--- src/rtl/issue_scoreboard_pkg.sv ---
// Shared types and operand-usage decode for the issue scoreboard.
// Opcode values follow the RV32I base encoding.
package issue_scoreboard_pkg;

  typedef enum logic [6:0] {
    OP_LUI      = 7'b0110111,
    OP_AUIPC    = 7'b0010111,
    OP_JAL      = 7'b1101111,
    OP_JALR     = 7'b1100111,
    OP_BRANCH   = 7'b1100011,
    OP_LOAD     = 7'b0000011,
    OP_STORE    = 7'b0100011,
    OP_ALU_IMM  = 7'b0010011,
    OP_ALU      = 7'b0110011,
    OP_MISC_MEM = 7'b0001111,
    OP_SYSTEM   = 7'b1110011
  } opcode_t;

  typedef struct packed {
    logic rs1_used;
    logic rs2_used;
    logic rd_written;
  } reg_use_t;

  // Takes raw opcode bits so unknown encodings fall to the default (rs1 read, no rd write)
  // without an enum cast. SYSTEM with funct3!=0 is a CSR access; funct3==0 is ECALL/EBREAK.
  function automatic reg_use_t reg_use(input logic [6:0] op, input logic [2:0] funct3);
    reg_use_t u;
    u.rs1_used   = 1'b1;
    u.rs2_used   = 1'b0;
    u.rd_written = 1'b0;
    case (op)
      OP_LUI, OP_AUIPC, OP_JAL: begin
        u.rs1_used   = 1'b0;
        u.rd_written = 1'b1;
      end
      OP_JALR, OP_LOAD, OP_ALU_IMM: u.rd_written = 1'b1;
      OP_ALU: begin
        u.rs2_used   = 1'b1;
        u.rd_written = 1'b1;
      end
      OP_BRANCH, OP_STORE: u.rs2_used = 1'b1;
      OP_MISC_MEM:         u.rs1_used = 1'b0;
      OP_SYSTEM: begin
        u.rs1_used   = (funct3 != 3'd0);
        u.rd_written = (funct3 != 3'd0);
      end
      default: ;
    endcase
    return u;
  endfunction

endpackage

--- src/rtl/issue_scoreboard_hazard_check.sv ---
// Combinational RAW/WAW hazard and capacity check for the instruction at decode.
module issue_hazard_check
  import issue_scoreboard_pkg::*;
#(
  parameter int MAX_INFLIGHT = 4,
  parameter int CNT_W        = 4
) (
  input  logic [31:0]      t_instr,
  input  logic [31:0]      pend,
  input  logic [CNT_W-1:0] inflight_eff,
  output logic             hazard,
  output logic             full,
  output logic             tracked
);

  logic [4:0] rs1;
  logic [4:0] rs2;
  logic [4:0] rd;
  reg_use_t   use_w;
  logic       unused_funct7;

  assign rs1           = t_instr[19:15];
  assign rs2           = t_instr[24:20];
  assign rd            = t_instr[11:7];
  assign unused_funct7 = ^t_instr[31:25];

  assign use_w   = reg_use(t_instr[6:0], t_instr[14:12]);
  assign tracked = use_w.rd_written & (rd != 5'd0);

  assign hazard = (use_w.rs1_used & pend[rs1])
                | (use_w.rs2_used & pend[rs2])
                | (tracked        & pend[rd]);

  assign full = tracked & (inflight_eff == CNT_W'(MAX_INFLIGHT));

endmodule

--- src/rtl/issue_scoreboard.sv ---
// Issue scoreboard: pending-write tracking and hazard-gated decode->execute handshake.
// Define SCOREBOARD_WB_BYPASS_EN to let a consumer issue in its producer's writeback cycle.
module issue_scoreboard
  import issue_scoreboard_pkg::*;
#(
  parameter int MAX_INFLIGHT = 4,
  parameter int CNT_W        = 4
) (
  input  logic             clk,
  input  logic             rstf,
  input  logic [31:0]      t_instr,
  input  logic             t_valid,
  output logic             t_ready,
  output logic             i_valid,
  input  logic             i_ready,
  input  logic             wb_valid,
  input  logic [4:0]       wb_rd,
  input  logic             flush,
  output logic [31:0]      busy_mask,
  output logic [CNT_W-1:0] inflight,
  output logic             sb_err
);

  logic [31:0]      pend_q, pend_d, pend_eff;
  logic [CNT_W-1:0] cnt_q, cnt_d, cnt_eff;
  logic             err_q;
  logic             wb_hit;
  logic             hazard, full, tracked;
  logic             gate, issue, set_rd;
  logic [4:0]       rd;

  // x0 is never set, so a hit also excludes writebacks to x0.
  assign wb_hit = wb_valid & pend_q[wb_rd];
  assign rd     = t_instr[11:7];

`ifdef SCOREBOARD_WB_BYPASS_EN
  logic [31:0] wb_onehot;
  assign wb_onehot = wb_valid ? (32'd1 << wb_rd) : 32'd0;
  assign pend_eff  = pend_q & ~wb_onehot;
  assign cnt_eff   = cnt_q - CNT_W'(wb_hit);
`else
  assign pend_eff  = pend_q;
  assign cnt_eff   = cnt_q;
`endif

  issue_hazard_check #(
    .MAX_INFLIGHT (MAX_INFLIGHT),
    .CNT_W        (CNT_W)
  ) u_hazard (
    .t_instr      (t_instr),
    .pend         (pend_eff),
    .inflight_eff (cnt_eff),
    .hazard       (hazard),
    .full         (full),
    .tracked      (tracked)
  );

  // Reset is folded in so the handshake stays closed while rstf is held low.
  assign gate    = ~hazard & ~full & ~flush & rstf;
  assign i_valid = t_valid & gate;
  assign t_ready = i_ready & gate;
  assign issue   = i_valid & i_ready;
  assign set_rd  = issue & tracked;

  always_comb begin
    // NOTE: every output of this block gets a default first, so no path can infer a latch.
    pend_d = pend_q;
    cnt_d  = cnt_q;
    if (flush) begin
      pend_d = '0;
      cnt_d  = '0;
    end else begin
      // Clear before set: same-register writeback and reissue leaves the bit set.
      if (wb_hit) pend_d[wb_rd] = 1'b0;
      if (set_rd) pend_d[rd]    = 1'b1;
      case ({set_rd, wb_hit})
        2'b10:   cnt_d = cnt_q + CNT_W'(1);
        2'b01:   cnt_d = cnt_q - CNT_W'(1);
        default: ;
      endcase
    end
  end

  always_ff @(posedge clk or negedge rstf) begin
    if (!rstf) begin
      pend_q <= '0;
      cnt_q  <= '0;
      err_q  <= 1'b0;
    end else begin
      // NOTE: non-blocking so every flop here samples pre-edge values of the others.
      pend_q <= pend_d;
      cnt_q  <= cnt_d;
      if (wb_valid & ~wb_hit & ~flush) err_q <= 1'b1;
    end
  end

  assign busy_mask = pend_q;
  assign inflight  = cnt_q;
  assign sb_err    = err_q;

endmodule

--- config.mk ---
export PLATFORM = asap7
export DESIGN_NAME = issue_scoreboard
export DESIGN_NICKNAME = d
export VERILOG_FILES = /design/src/rtl/issue_scoreboard_pkg.sv /design/src/rtl/issue_scoreboard_hazard_check.sv /design/src/rtl/issue_scoreboard.sv
export SDC_FILE = /design/constraint.sdc
export NUM_CORES = 1
export LEC_CHECK = 0
export BUFFER_PORTS_ARGS = -buffer_cell BUFx2_ASAP7_75t_R
export CORE_AREA = 1.5 1.5 11.3 11.5
export CORNER = TC
export DETAILED_ROUTE_END_ITERATION = 6
export DIE_AREA = 0 0 12.8 13
export PLACE_DENSITY = 0.91
export SLEW_MARGIN = 5
export SYNTH_ARGS = -nofsm -noshare
export SYNTH_HDL_FRONTEND = slang
export SYNTH_SLANG_ARGS = --single-unit
--- constraint.sdc ---
# times in ps, capacitances in fF
create_clock -name clk -period 990 [get_ports clk]
set_input_delay 99 -clock clk [delete_from_list [all_inputs] [get_ports clk]]
set_output_delay 99 -clock clk [all_outputs]
set_load 3 [all_outputs]
# Yosys cells after proc, flatten, opt, wreduce, memory -nomap -nowiden
# Index checks and enable logic that the tools add are counted.
# op_classes
add_sub_neg	2
order_cmp	6
n_eq_ne	14
n_mux	21
bitwise_logic	24
n_reduce_logical	8
# op_table
op	count
$mux 32	4
$and 32x32->32	1
$not 32->32	1
$or 32x32->32	1
$eq 7x7->1 const B	4
$lt 5x6->1 const B	4
$eq 7x6->1 const B	3
$bmux 1 s5	4
$and 1x1->1	15
$eq 7x5->1 const B	2
$demux 1 s5	2
$ge 5x1->1 const B	2
$pmux 4 s2	1
$eq 7x2->1 const B	1
$eq 7x4->1 const B	1
$mux 1	7
$reduce_or 7->1	1
$reduce_bool 3->1	2
$reduce_bool 5->1	1
$add 4x1->4 const B	1
$eq 4x3->1 const B	1
$mux 4	1
$not 1->1	4
$pmux 1 s2	2
7 further kinds	9
# totals
regBits	37
in_bits	43
out_inout_bits	39
wordCells	78

# Longest topological paths before layout
# Gate-level depths: netlist of the first run.
# depth
word_depth	16
mapped_depth	15
depth_no_buf	13

# Hierarchy
# Synthesis of the first run repeated with hierarchy kept, for this count alone.
# unflattened
hier_cells	531
area_unflattened_um2	57.941
# by_module_without_submodules
mod	n_inst	cells_each	area_each_um2	seq_area_each_um2
issue_scoreboard	1	313	38.666	14.026
issue_hazard_check	1	218	19.275	0.000

# Worst setup path before layout of the first run
# OpenSTA, ideal clock, no wires.
# synth_timing
path_kind	input -> register
startpoint	input port t_instr[21]
endpoint	register cnt_q[2], in the netlist inflight[2]
setup_ps	18.9
arrival_time_ps	469.8
required_ps	971.1
slack_ps	501.4
cell_stages	14
cell_sequence	BUFx3 BUFx4f NOR2x1 AO21x1 AO222x2 OR4x1 OA211x2 AOI221x1 AO21x2 INVx2 FAx1 OA211x2 OA21x2 OA21x2
# synth_between
elab_chain_cells	15
elab_cells_between_ends	17
# synth_rtl
item	line_no	source
start: declaration	issue_scoreboard.sv:11	input logic [31:0] t_instr,
$bmux 1 s5 (*)	issue_scoreboard_hazard_check.sv:31	| (use_w.rs2_used & pend[rs2])
$mux 1 (implied by the code) (*)	issue_scoreboard_hazard_check.sv:31	
$and 1x1->1 (*)	issue_scoreboard_hazard_check.sv:31	
$or 1x1->1 (*)	issue_scoreboard_hazard_check.sv:31	
$or 1x1->1 (*)	issue_scoreboard_hazard_check.sv:32	| (tracked & pend[rd]);
$not 1->1 (*)	issue_scoreboard.sv:59	assign gate = ~hazard & ~full & ~flush & rstf;
$and 1x1->1 (*) (3 in a row)	issue_scoreboard.sv:59	
$and 1x1->1 (*)	issue_scoreboard.sv:60	assign i_valid = t_valid & gate;
$and 1x1->1 (*)	issue_scoreboard.sv:62	assign issue = i_valid & i_ready;
$and 1x1->1 (*)	issue_scoreboard.sv:63	assign set_rd = issue & tracked;
$eq 2x1->1 / $eq 2x2->1 (equally long branches)	issue_scoreboard.sv:76	case ({set_rd, wb_hit})
$pmux 4 s2	issue_scoreboard.sv:76	
$mux 4	issue_scoreboard.sv:69	if (flush) begin
end signal: assignment	issue_scoreboard.sv:92	cnt_q <= cnt_d;
end: declaration	issue_scoreboard.sv:25	logic [CNT_W-1:0] cnt_q, cnt_d, cnt_eff;
# Mark *: on every way between the ends. The rest lies on a longest branch, timed or not. The select of a mux whose other input is x is not followed.
# A chain may end at the register's enable or synchronous reset.

# Final worst setup path of the first run
# layout_timing
startpoint	input port t_instr[8]
endpoint	output port i_valid
# layout_between
elab_chain_cells	9
elab_cells_between_ends	13
# layout_rtl
item	line_no	source
$bmux 1 s5 / $reduce_bool 5->1 (equally long branches)	issue_scoreboard_hazard_check.sv:32, issue_scoreboard_hazard_check.sv:28	
$mux 1 (implied by the code) / $and 1x1->1 (equally long branches)	issue_scoreboard_hazard_check.sv:32, issue_scoreboard_hazard_check.sv:28	
$and 1x1->1	issue_scoreboard_hazard_check.sv:32	
$or 1x1->1	issue_scoreboard_hazard_check.sv:32	
$not 1->1	issue_scoreboard.sv:59	
$and 1x1->1 (*) (3 in a row)	issue_scoreboard.sv:59	
$and 1x1->1 (*)	issue_scoreboard.sv:60	
end: declaration	issue_scoreboard.sv:14	output logic i_valid,
# Marks and branches as above.

==> flow_summary.json, run 1 <==
{
  "timing.rr.start": "busy_mask[31]",
  "grtUsagem2_pct": 24.0,
  "power_density_mw_per_mm2": 1320,
  "startpoint_type": "primary input",
  "dominantRegCellSynth": "DFFASRHQNx1",
  "path_clk_slew_ps": 38,
  "worstPathCellList": "BUFx2, INVx1, OA211x2, OA211x2, OR5x1, OR5x1, AOI221x1, AND2x2, BUFx2",
  "yosys.area.top_type": "DFFASRHQNx1",
  "ios": 82,
  "cts_buffers": 5,
  "min_period_ps": 641,
  "setup_viol": 0,
  "cts_tree": "built",
  "synth_area_leaders": "DFFASRHQNx1, OA211x2, AO21x1, NAND2x1, AOI21x1",
  "relSlewSlack_pct": 26.9,
  "path_max_fanout": 23,
  "use_m3_pct": 23.4,
  "vias": 5276,
  "die_area_sq_um": 166,
  "start_util_pct": 58.7,
  "finalPower_mw": 0.0827,
  "yosys_warnings": 1,
  "post_cts_resized": 0,
  "async_flop_share_pct": 100,
  "r2r_slack_ps": 483,
  "hold_viol": 0,
  "track_usage_pct": 10.8,
  "postSynthAreaPerCell_sq_um": 0.112,
  "grt_overflow_total": 0,
  "drive_gt1_share_pct": 30.9,
  "end_kind": "output pin",
  "antennaDiodeCount": 0,
  "ir_drop_uv": 716,
  "dr.pass1.iters": 3,
  "clock_latency_ps": 55,
  "cp.arrival_ps": 542,
  "cts_setup_buffers": 0,
  "path_class": "primary input to output pin",
  "synth_most_common_cell": "INVx1",
  "finClkSkew_ps": 5.00,
  "row_count": 36,
  "synth_top_area_share_pct": 25.2,
  "fin_nets": 623,
  "dpl.hpwl_um": 1160,
  "critPathMaxStageDelay_ps": 90,
  "status": "finished clean",
  "htreeDepth": 2,
  "ys_ff_latch": 37,
  "min_from": "sb_err",
  "drc_errors": 0,
  "setup_tns_ps": 0,
  "viasPerCell": 8.09,
  "synth_cells": 496,
  "rsz0062_at_grt": "no",
  "final_max_slew_viol_count": 0,
  "worst_pin_slew_ps": 234,
  "r2r_cells": 9,
  "hp-class": "register to register",
  "antenna_left": 0,
  "critPathBufInv": 3,
  "synthTopCellsByCount": "INVx1, OA211x2, AO21x1, NAND2x1, DFFASRHQNx1",
  "die_w_um": 12.8,
  "syn_to_final_growth_pct": 12.7,
  "max_freq_mhz": 1560,
  "maxCapViolCount": 0,
  "wirelength_um": 1530,
  "io_buffers": 74,
  "p_leak_nw": 49.4,
  "hold_buffers": 0,
  "grt_pass1_vias": 4594,
  "die_h_um": 13,
  "use_m4_pct": 2.45,
  "synth.distinct_cells": 34,
  "clk_path_buf_depth": 2,
  "crit_family": "buffers and inverters",
  "cp.required_ps": 891,
  "path_depth": 9,
  "critical_path.startpoint": "t_instr[8]",
  "yosysSeqAreaShare_pct": 25.2,
  "syn_area_sq_um": 55.8,
  "grt_busiest_layer": "M2",
  "period_share_pct": 64.7,
  "clkSinkCount": 37,
  "grt_max_degree": 45,
  "hold-path-cell-count": 1,
  "drt_iter0_markers": 234,
  "place.gp.congestion": 0.586,
  "core_area_sq_um": 95.0,
  "routedWlPerCell_um": 2.34,
  "slowest_stage": "INVx1",
  "grt_pass1_wl_um": 2360,
  "root_buffer": "BUFx2"
}
==> flip-flops by register name (all words and copies together) (netlist names) <==
name and count:
busy_mask 32, inflight 4, sb_err 1
==> power breakdown <==
part           internal, mW  switching (mW)  total [mW]
registers            0.0247        0.000528      0.0252
clock network        0.0102          0.0165      0.0268
logic                0.0120          0.0187      0.0307
total                0.0469          0.0357      0.0827
==> metal layers <==
layer / routed length [um] / part of all wire [%]
M7: 0 / 0
M6: 0 / 0
M5: 52 / 3.4
M4: 235 / 15
M3: 771 / 50
M2: 467 / 31
==> cells by family after synthesis <==
group / after synthesis / synth area share [%]
flip-flops: 37 / 25.2
buffers and inverters: 103 / 10.4
AO/OA/AOI/OAI: 172 / 33.8
AND/OR/NAND/NOR: 182 / 30.2
other: 1 / 0.0785
adder cells (fa/ha/maj): 1 / 0.366
==> final cells by class <==
| class | count | area, sq um |
|---|---|---|
| fillers | 531 | 32.2 |
| clock buffers | 6 | 0.569 |
| tie cells | 37 | 1.62 |
| well taps | 72 | 2.10 |
| flip-flops and latches | 37 | 14.0 |
| repair buffers | 75 | 5.48 |
| inverters | 68 | 2.99 |
| multi-input cells | 355 | 35.9 |
| clock inverters | 2 | 0.146 |
==> worst paths after layout <==
| kind | to |
|---|---|
| max | i_valid |
| min | sb_err |
| max reg2reg | busy_mask[18] |
| min reg2reg | sb_err |
| max in group asynchronous | busy_mask[24] |
| min in group asynchronous | busy_mask[7] |
==> through the flow <==
step,utilization [%],hold WS [ps],area (sq um),setup WS [ps],instances
floorplan,-,53.7,57.3,501,532
global placement,65.4,55.4,62.1,332,644
detailed placement,65.4,56.7,62.1,323,644
CTS,66.1,54.8,62.8,356,652
global route,66.1,56.6,62.8,334,652
finish,66.1,54.8,62.8,349,652
==> cell usage in the layout (no fill, tap or decap) <==
master,netlist,routed
BUFx10,0,1
NOR2x1,12,12
AO21x1,54,54
AOI21x1,31,31
NAND2x1,54,54
OA21x2,14,14
DFFASRHQNx1,37,37
AO32x1,2,2
AO22x1,1,1
OR5x1,4,4
OR4x1,33,33
INVx1,67,67
AO222x2,2,2
OA211x2,56,56
AOI221x1,3,3
OA22x2,1,1
AND3x1,21,21
TIEHIx1,1,37
INVx2,1,1
INVx3,0,2
FAx1,1,1
BUFx3,5,1
BUFx2,27,79
AOI211x1,1,1
OR3x1,26,26
OAI21x1,2,2
AND5x1,1,1
NAND3x1,1,1
AND4x1,8,8
NOR3x1,1,1
AO221x1,2,2
OAI22x1,2,2
AO21x2,1,1
AND2x2,21,21
Note: power is estimated with default switching activity, not from simulation.
==> run 2: changes to the inputs <==
--- a/config.mk
+++ b/config.mk
@@ -6,11 +6,11 @@
 export NUM_CORES = 1
 export LEC_CHECK = 0
 export BUFFER_PORTS_ARGS = -buffer_cell BUFx2_ASAP7_75t_R
-export CORE_AREA = 1.5 1.5 11.3 11.5
+export CORE_AREA = 1.5 1.5 12 12.2
 export CORNER = TC
 export DETAILED_ROUTE_END_ITERATION = 6
-export DIE_AREA = 0 0 12.8 13
-export PLACE_DENSITY = 0.91
+export DIE_AREA = 0 0 13.5 13.7
+export PLACE_DENSITY = 0.84
 export SLEW_MARGIN = 5
 export SYNTH_ARGS = -nofsm -noshare
 export SYNTH_HDL_FRONTEND = slang
==> constraint.sdc (replaced) <==
# times in ps, capacitances in fF
create_clock -name clk -period 520 [get_ports clk]
set_input_delay 52 -clock clk [delete_from_list [all_inputs] [get_ports clk]]
set_output_delay 52 -clock clk [all_outputs]
set_load 3 [all_outputs]
==> run 2 against run 1 <==
  * Register-to-register slack got worse by 430 ps
  * Clock power up 81%
  * First-iteration DRC count fell by 25%
  * Hold slack worse by 37 ps
  * Die area rose by 11%
  * Final area is 1.9% higher
  * Critical path depth is the same
  * Wire length is essentially flat
  * Sequential share of layout area is 0.41 points lower
  * Flip-flop and latch count unchanged
  * Power grew 89%
  * Critical endpoint is now t_ready
  * Largest power group unchanged
==> flow_summary.json, run 2 (synthesis gave the netlist of run 1 again) <==
{
  "finalPower_mw": 0.157,
  "post_cts_resized": 0,
  "fin_nets": 634,
  "startpoint_type": "register",
  "antenna_left": 0,
  "cp.required_ps": 468,
  "max_freq_mhz": 2100,
  "io_buffers": 74,
  "path_max_fanout": 6,
  "hp-class": "primary input to async pin",
  "worst_pin_slew_ps": 157,
  "clockPowerShare_pct": 31.1,
  "p_leak_nw": 50.7,
  "routedWlPerCell_um": 2.28,
  "critical_path.startpoint": "busy_mask[31]",
  "final_max_slew_viol_count": 0,
  "place.gp.congestion": 0.609,
  "p_switching_mw": 0.0673,
  "power_density_mw_per_mm2": 2450,
  "path_class": "register to output pin",
  "min_period_ps": 476,
  "crit_family": "simple AND/OR/NAND/NOR gates",
  "final_common_cell": "BUFx2",
  "dpl.hpwl_um": 1220,
  "track_usage_pct": 9.78,
  "wirelength_um": 1530,
  "finClkSkew_ps": 6.03,
  "maxCapViolCount": 0,
  "hold_viol": 0,
  "status": "finished clean",
  "path_clk_slew_ps": 38,
  "row_count": 39,
  "fillers": 618,
  "root_buffer": "BUFx2",
  "slowest_stage": "DFFASRHQNx1",
  "relSlewSlack_pct": 51.0,
  "critPathMaxStageDelay_ps": 94,
  "period_share_pct": 91.6,
  "cts_buffers": 5,
  "vias": 5368,
  "setup_tns_ps": 0,
  "worstPathCellList": "NAND2x1, OA211x2, OA211x2, OR5x1, OR5x1, AOI221x1, BUFx3, AND2x2, BUFx2",
  "timing.rr.start": "busy_mask[31]",
  "swShare_pct": 43.0,
  "layout_common_cells": "BUFx2, INVx1, OA211x2",
  "grt_max_degree": 38,
  "power_frac_comb_pct": 38.3,
  "syn_to_final_growth_pct": 14.8,
  "rsz0062_at_grt": "no",
  "grt_pass1_wl_um": 2370,
  "die_w_um": 13.5,
  "end_kind": "output pin",
  "ir_drop_uv": 1350,
  "clock_latency_ps": 57,
  "cts_tree": "built",
  "ios": 82,
  "core_area_sq_um": 110,
  "die_h_um": 13.7,
  "start_util_pct": 50.5,
  "setup_ws_ps": 43.6,
  "antennaDiodeCount": 0,
  "die_area_sq_um": 185,
  "dp_slack_ps": 44.3,
  "viasPerCell": 8.02,
  "hold_buffers": 0,
  "cp.arrival_ps": 424,
  "clkSinkCount": 37,
  "cts_setup_buffers": 0,
  "intPower_mw": 0.0892,
  "grt_overflow_total": 0,
  "htreeDepth": 2,
  "setup_viol": 0,
  "holdWs_ps": 17.9,
  "grt_pass1_vias": 4630,
  "largest_register_ffs": 32,
  "drc_errors": 0,
  "dr.pass1.iters": 4,
  "clk_path_buf_depth": 2,
  "drt_iter0_markers": 175,
  "pwr-share-seq_pct": 30.7,
  "drive_gt1_share_pct": 32.1,
  "critPathBufInv": 2,
  "final_util_pct": 58.0
}
-- run 2: changes by cell type in the layout (fill, tap and decap cells not counted), sizes merged --
cell / delta
BUF: +11
-- run 2: layer usage --
metal | wire, um | GRT usage (%) | share of wire, %
M2 | 486 | 22.7 | 32
M3 | 766 | 19.7 | 50
M4 | 225 | 2.65 | 15
M5 | 50 | 2.53 | 3.3
M6 | 0 | 0 | 0
M7 | 0 | 0 | 0
-- run 2: worst paths after layout --
check                                 to  slack (ps)  cells past startpoint
min in group clk                  sb_err          23                      3
min                        busy_mask[21]          18                      2
max in group asynchronous         sb_err         458                      2
max reg2reg                busy_mask[18]          51                     11
min reg2reg                       sb_err          56                      1
max                              t_ready          44                      9
-- run 2: power by group through the flow --
stage | sequential (mW) | combinational (mW) | clock (mW)
finish | 0.0480 | 0.0599 | 0.0486
global route | 0.0480 | 0.0623 | 0.0519
CTS | 0.0480 | 0.0591 | 0.0489
detailed placement | 0.0498 | 0.0590 | 0
global placement | 0.0498 | 0.0580 | 0
floorplan | 0.0496 | 0.0458 | 0
-- run 2: worst reg2reg max path: stages (launching register included) --
cell	delay, ps
DFFASRHQNx1	94
NAND2x1	15
OA211x2	36
OA211x2	32
OR5x1	44
OR5x1	49
AOI221x1	25
BUFx3	28
NAND2x1	11
BUFx3	40
OR4x1	59
AOI21x1	15
-- run 2: layout make-up --
type	instances	area, sq um	share of cell area [%]
multi-input combinational	355	35.9	56.1
inverter	68	2.99	4.67
timing repair buffer	86	6.50	10.2
tap	78	2.27	3.55
tie	37	1.62	2.53
sequential	37	14.0	21.9
clock buffer	6	0.539	0.843
clock inverter	2	0.160	0.251
-- run 2: per-stage QoR --
step / cell area (sq um) / instances
5_1_grt: 64.0 / 669
2_1_floorplan: 57.3 / 532
3_3_place_gp: 63.3 / 661
4_1_cts: 64.0 / 669
6_report: 64.0 / 669
3_5_place_dp: 63.3 / 661
==> run 3: changes to the inputs <==
--- a/config.mk
+++ b/config.mk
@@ -6,11 +6,11 @@
 export NUM_CORES = 1
 export LEC_CHECK = 0
 export BUFFER_PORTS_ARGS = -buffer_cell BUFx2_ASAP7_75t_R
-export CORE_AREA = 1.5 1.5 12 12.2
+export CORE_AREA = 1.5 1.5 11.5 11.7
 export CORNER = TC
 export DETAILED_ROUTE_END_ITERATION = 6
-export DIE_AREA = 0 0 13.5 13.7
-export PLACE_DENSITY = 0.84
+export DIE_AREA = 0 0 13 13.2
+export PLACE_DENSITY = 0.88
 export SLEW_MARGIN = 5
 export SYNTH_ARGS = -nofsm -noshare
 export SYNTH_HDL_FRONTEND = slang
==> constraint.sdc (replaced) <==
# times in ps, capacitances in fF
create_clock -name clk -period 440 [get_ports clk]
set_input_delay 44 -clock clk [delete_from_list [all_inputs] [get_ports clk]]
set_output_delay 44 -clock clk [all_outputs]
set_load 3 [all_outputs]
==> run 3 against run 2 <==
  * Global-route usage grew 0.90 points
  * Power up 17%
  * Sequential power grew 18%
  * Count of clock-buffer cells in the layout increased by 2
  * Critical path type unchanged
  * Largest cell class unchanged
  * Largest power group unchanged
  * Highest routed layer unchanged
==> flow_summary.json, run 3 (synthesis gave the netlist of run 1 again) <==
{
  "ios": 82,
  "clockPowerShare_pct": 27.3,
  "root_buffer": "BUFx2",
  "end_kind": "output pin",
  "clk_path_buf_depth": 2,
  "period_share_pct": 99.1,
  "routedWlPerCell_um": 2.26,
  "die_w_um": 13,
  "hold_viol": 0,
  "maxCapViolCount": 0,
  "syn_to_final_growth_pct": 19.8,
  "hp-class": "primary input to register",
  "finalPower_mw": 0.183,
  "die_area_sq_um": 172,
  "power_density_mw_per_mm2": 2740,
  "path_clk_slew_ps": 34,
  "dp_slack_ps": 0.487,
  "status": "finished clean",
  "final_max_slew_viol_count": 0,
  "fin_nets": 660,
  "setup_ws_ps": 4.15,
  "pwr-share-seq_pct": 31.0,
  "ir_drop_uv": 1370,
  "row_count": 37,
  "drt_iter0_markers": 183,
  "core_area_sq_um": 99.3,
  "antennaDiodeCount": 0,
  "drc_errors": 0,
  "start_util_pct": 56.2,
  "cp.required_ps": 396,
  "path_class": "register to output pin",
  "wl_m2_um": 469,
  "viasPerCell": 7.96,
  "min_period_ps": 436,
  "worst_pin_slew_ps": 148,
  "dpl.hpwl_um": 1250,
  "cts_buffers": 5,
  "grt_pass1_wl_um": 2410,
  "startpoint_type": "register",
  "wirelength_um": 1560,
  "finClkSkew_ps": 6.50,
  "htreeDepth": 2,
  "hold_buffers": 0,
  "placed_cell_area_sq_um": 65.2,
  "largest_register_ffs": 32,
  "clkSinkCount": 37,
  "grt_overflow_total": 0,
  "vias": 5499,
  "r2r_slack_ps": 6,
  "p_leak_nw": 56.6,
  "io_buffers": 74,
  "dr_wl_m3_um": 791,
  "layout_common_cells": "BUFx2, INVx1, OA211x2",
  "path_max_fanout": 5,
  "dr.pass1.iters": 4,
  "p_switching_mw": 0.0766,
  "antenna_left": 0,
  "cts_tree": "built",
  "max_freq_mhz": 2290,
  "swShare_pct": 41.8,
  "final_common_cell": "BUFx2",
  "intPower_mw": 0.106,
  "cp.arrival_ps": 392,
  "setup_viol": 0,
  "drive_gt1_share_pct": 35.3,
  "grt_max_degree": 38,
  "rsz0062_at_grt": "yes",
  "clock_latency_ps": 55,
  "track_usage_pct": 10.7,
  "grt_pass1_vias": 4854,
  "finish.instance_area_sq_um": 66.8,
  "power_frac_comb_pct": 41.7,
  "place.gp.congestion": 0.616,
  "die_h_um": 13.2,
  "wl_m4_um": 250,
  "relSlewSlack_pct": 53.8
}
[run 3: worst paths after layout]
kind	startpoint	to	cells past startpoint
worst max-delay path	busy_mask[0]	i_valid	9
worst min register to register	sb_err	sb_err	1
min in group asynchronous	rstf	busy_mask[17]	2
worst max register to register	busy_mask[22]	inflight[2]	13
worst min-delay path	wb_valid	sb_err	3
max in group asynchronous	rstf	inflight[2]	2
[run 3: final cells by class]
class | count | area [sq um]
clock buffers | 8 | 0.583
tie cells | 37 | 1.62
inverters | 68 | 3.02
multi-input cells | 355 | 36.0
flip-flops and latches | 37 | 14.0
repair buffers | 112 | 9.39
fillers | 510 | 32.5
well taps | 74 | 2.16
[run 3: power by group through the flow]
stage / registers (mW) / logic (mW) / clock network [mW]
3_5_place_dp: 0.0588 / 0.0740 / 0
5_1_grt: 0.0568 / 0.0789 / 0.0541
3_3_place_gp: 0.0588 / 0.0725 / 0
6_report: 0.0568 / 0.0764 / 0.0500
2_1_floorplan: 0.0587 / 0.0541 / 0
4_1_cts: 0.0568 / 0.0741 / 0.0506
[run 3: per-stage QoR]
step | utilization, % | std cells | TNS, ps | hold slack, ps
after floorplan | - | 532 | 0 | 22.8
after global placement | 65.7 | 675 | 0 | 55.8
after detailed placement | 65.7 | 675 | 0 | 56.3
after CTS | 66.4 | 685 | 0 | 9.47
after global routing | 67.3 | 691 | -12.7 | 5.72
final | 67.3 | 691 | 0 | 10.8
[run 3: worst max-delay path, stage by stage (launching register included)]
cell and delay, ps:
DFFASRHQNx1 79, NOR2x1 20, AO21x1 26, AO222x2 42, OR4x1 36, OA211x2 43
AOI221x1 24, BUFx3 30, AND2x4 21, BUFx6f 16
[run 3: routing by layer]
| metal | global-route usage [%] | part of all wire [%] | up-vias |
|---|---|---|---|
| M3 | 22.3 | 51 | 545 |
| M2 | 23.6 | 30 | 2917 |
| M6 | 0 | 0 | 0 |
| M7 | 0 | 0 | - |
| M5 | 2.92 | 3.3 | 0 |
| M1 | - | - | 1983 |
| M4 | 2.93 | 16 | 54 |
[run 3: what timing repair did]
action,in CTS,in global routing
endpoints found under the hold margin,0,0
gates cloned,0,0
setup buffers,2,6
endpoints found under the setup margin,2,2
pin swaps,0,7
resized for setup,0,7
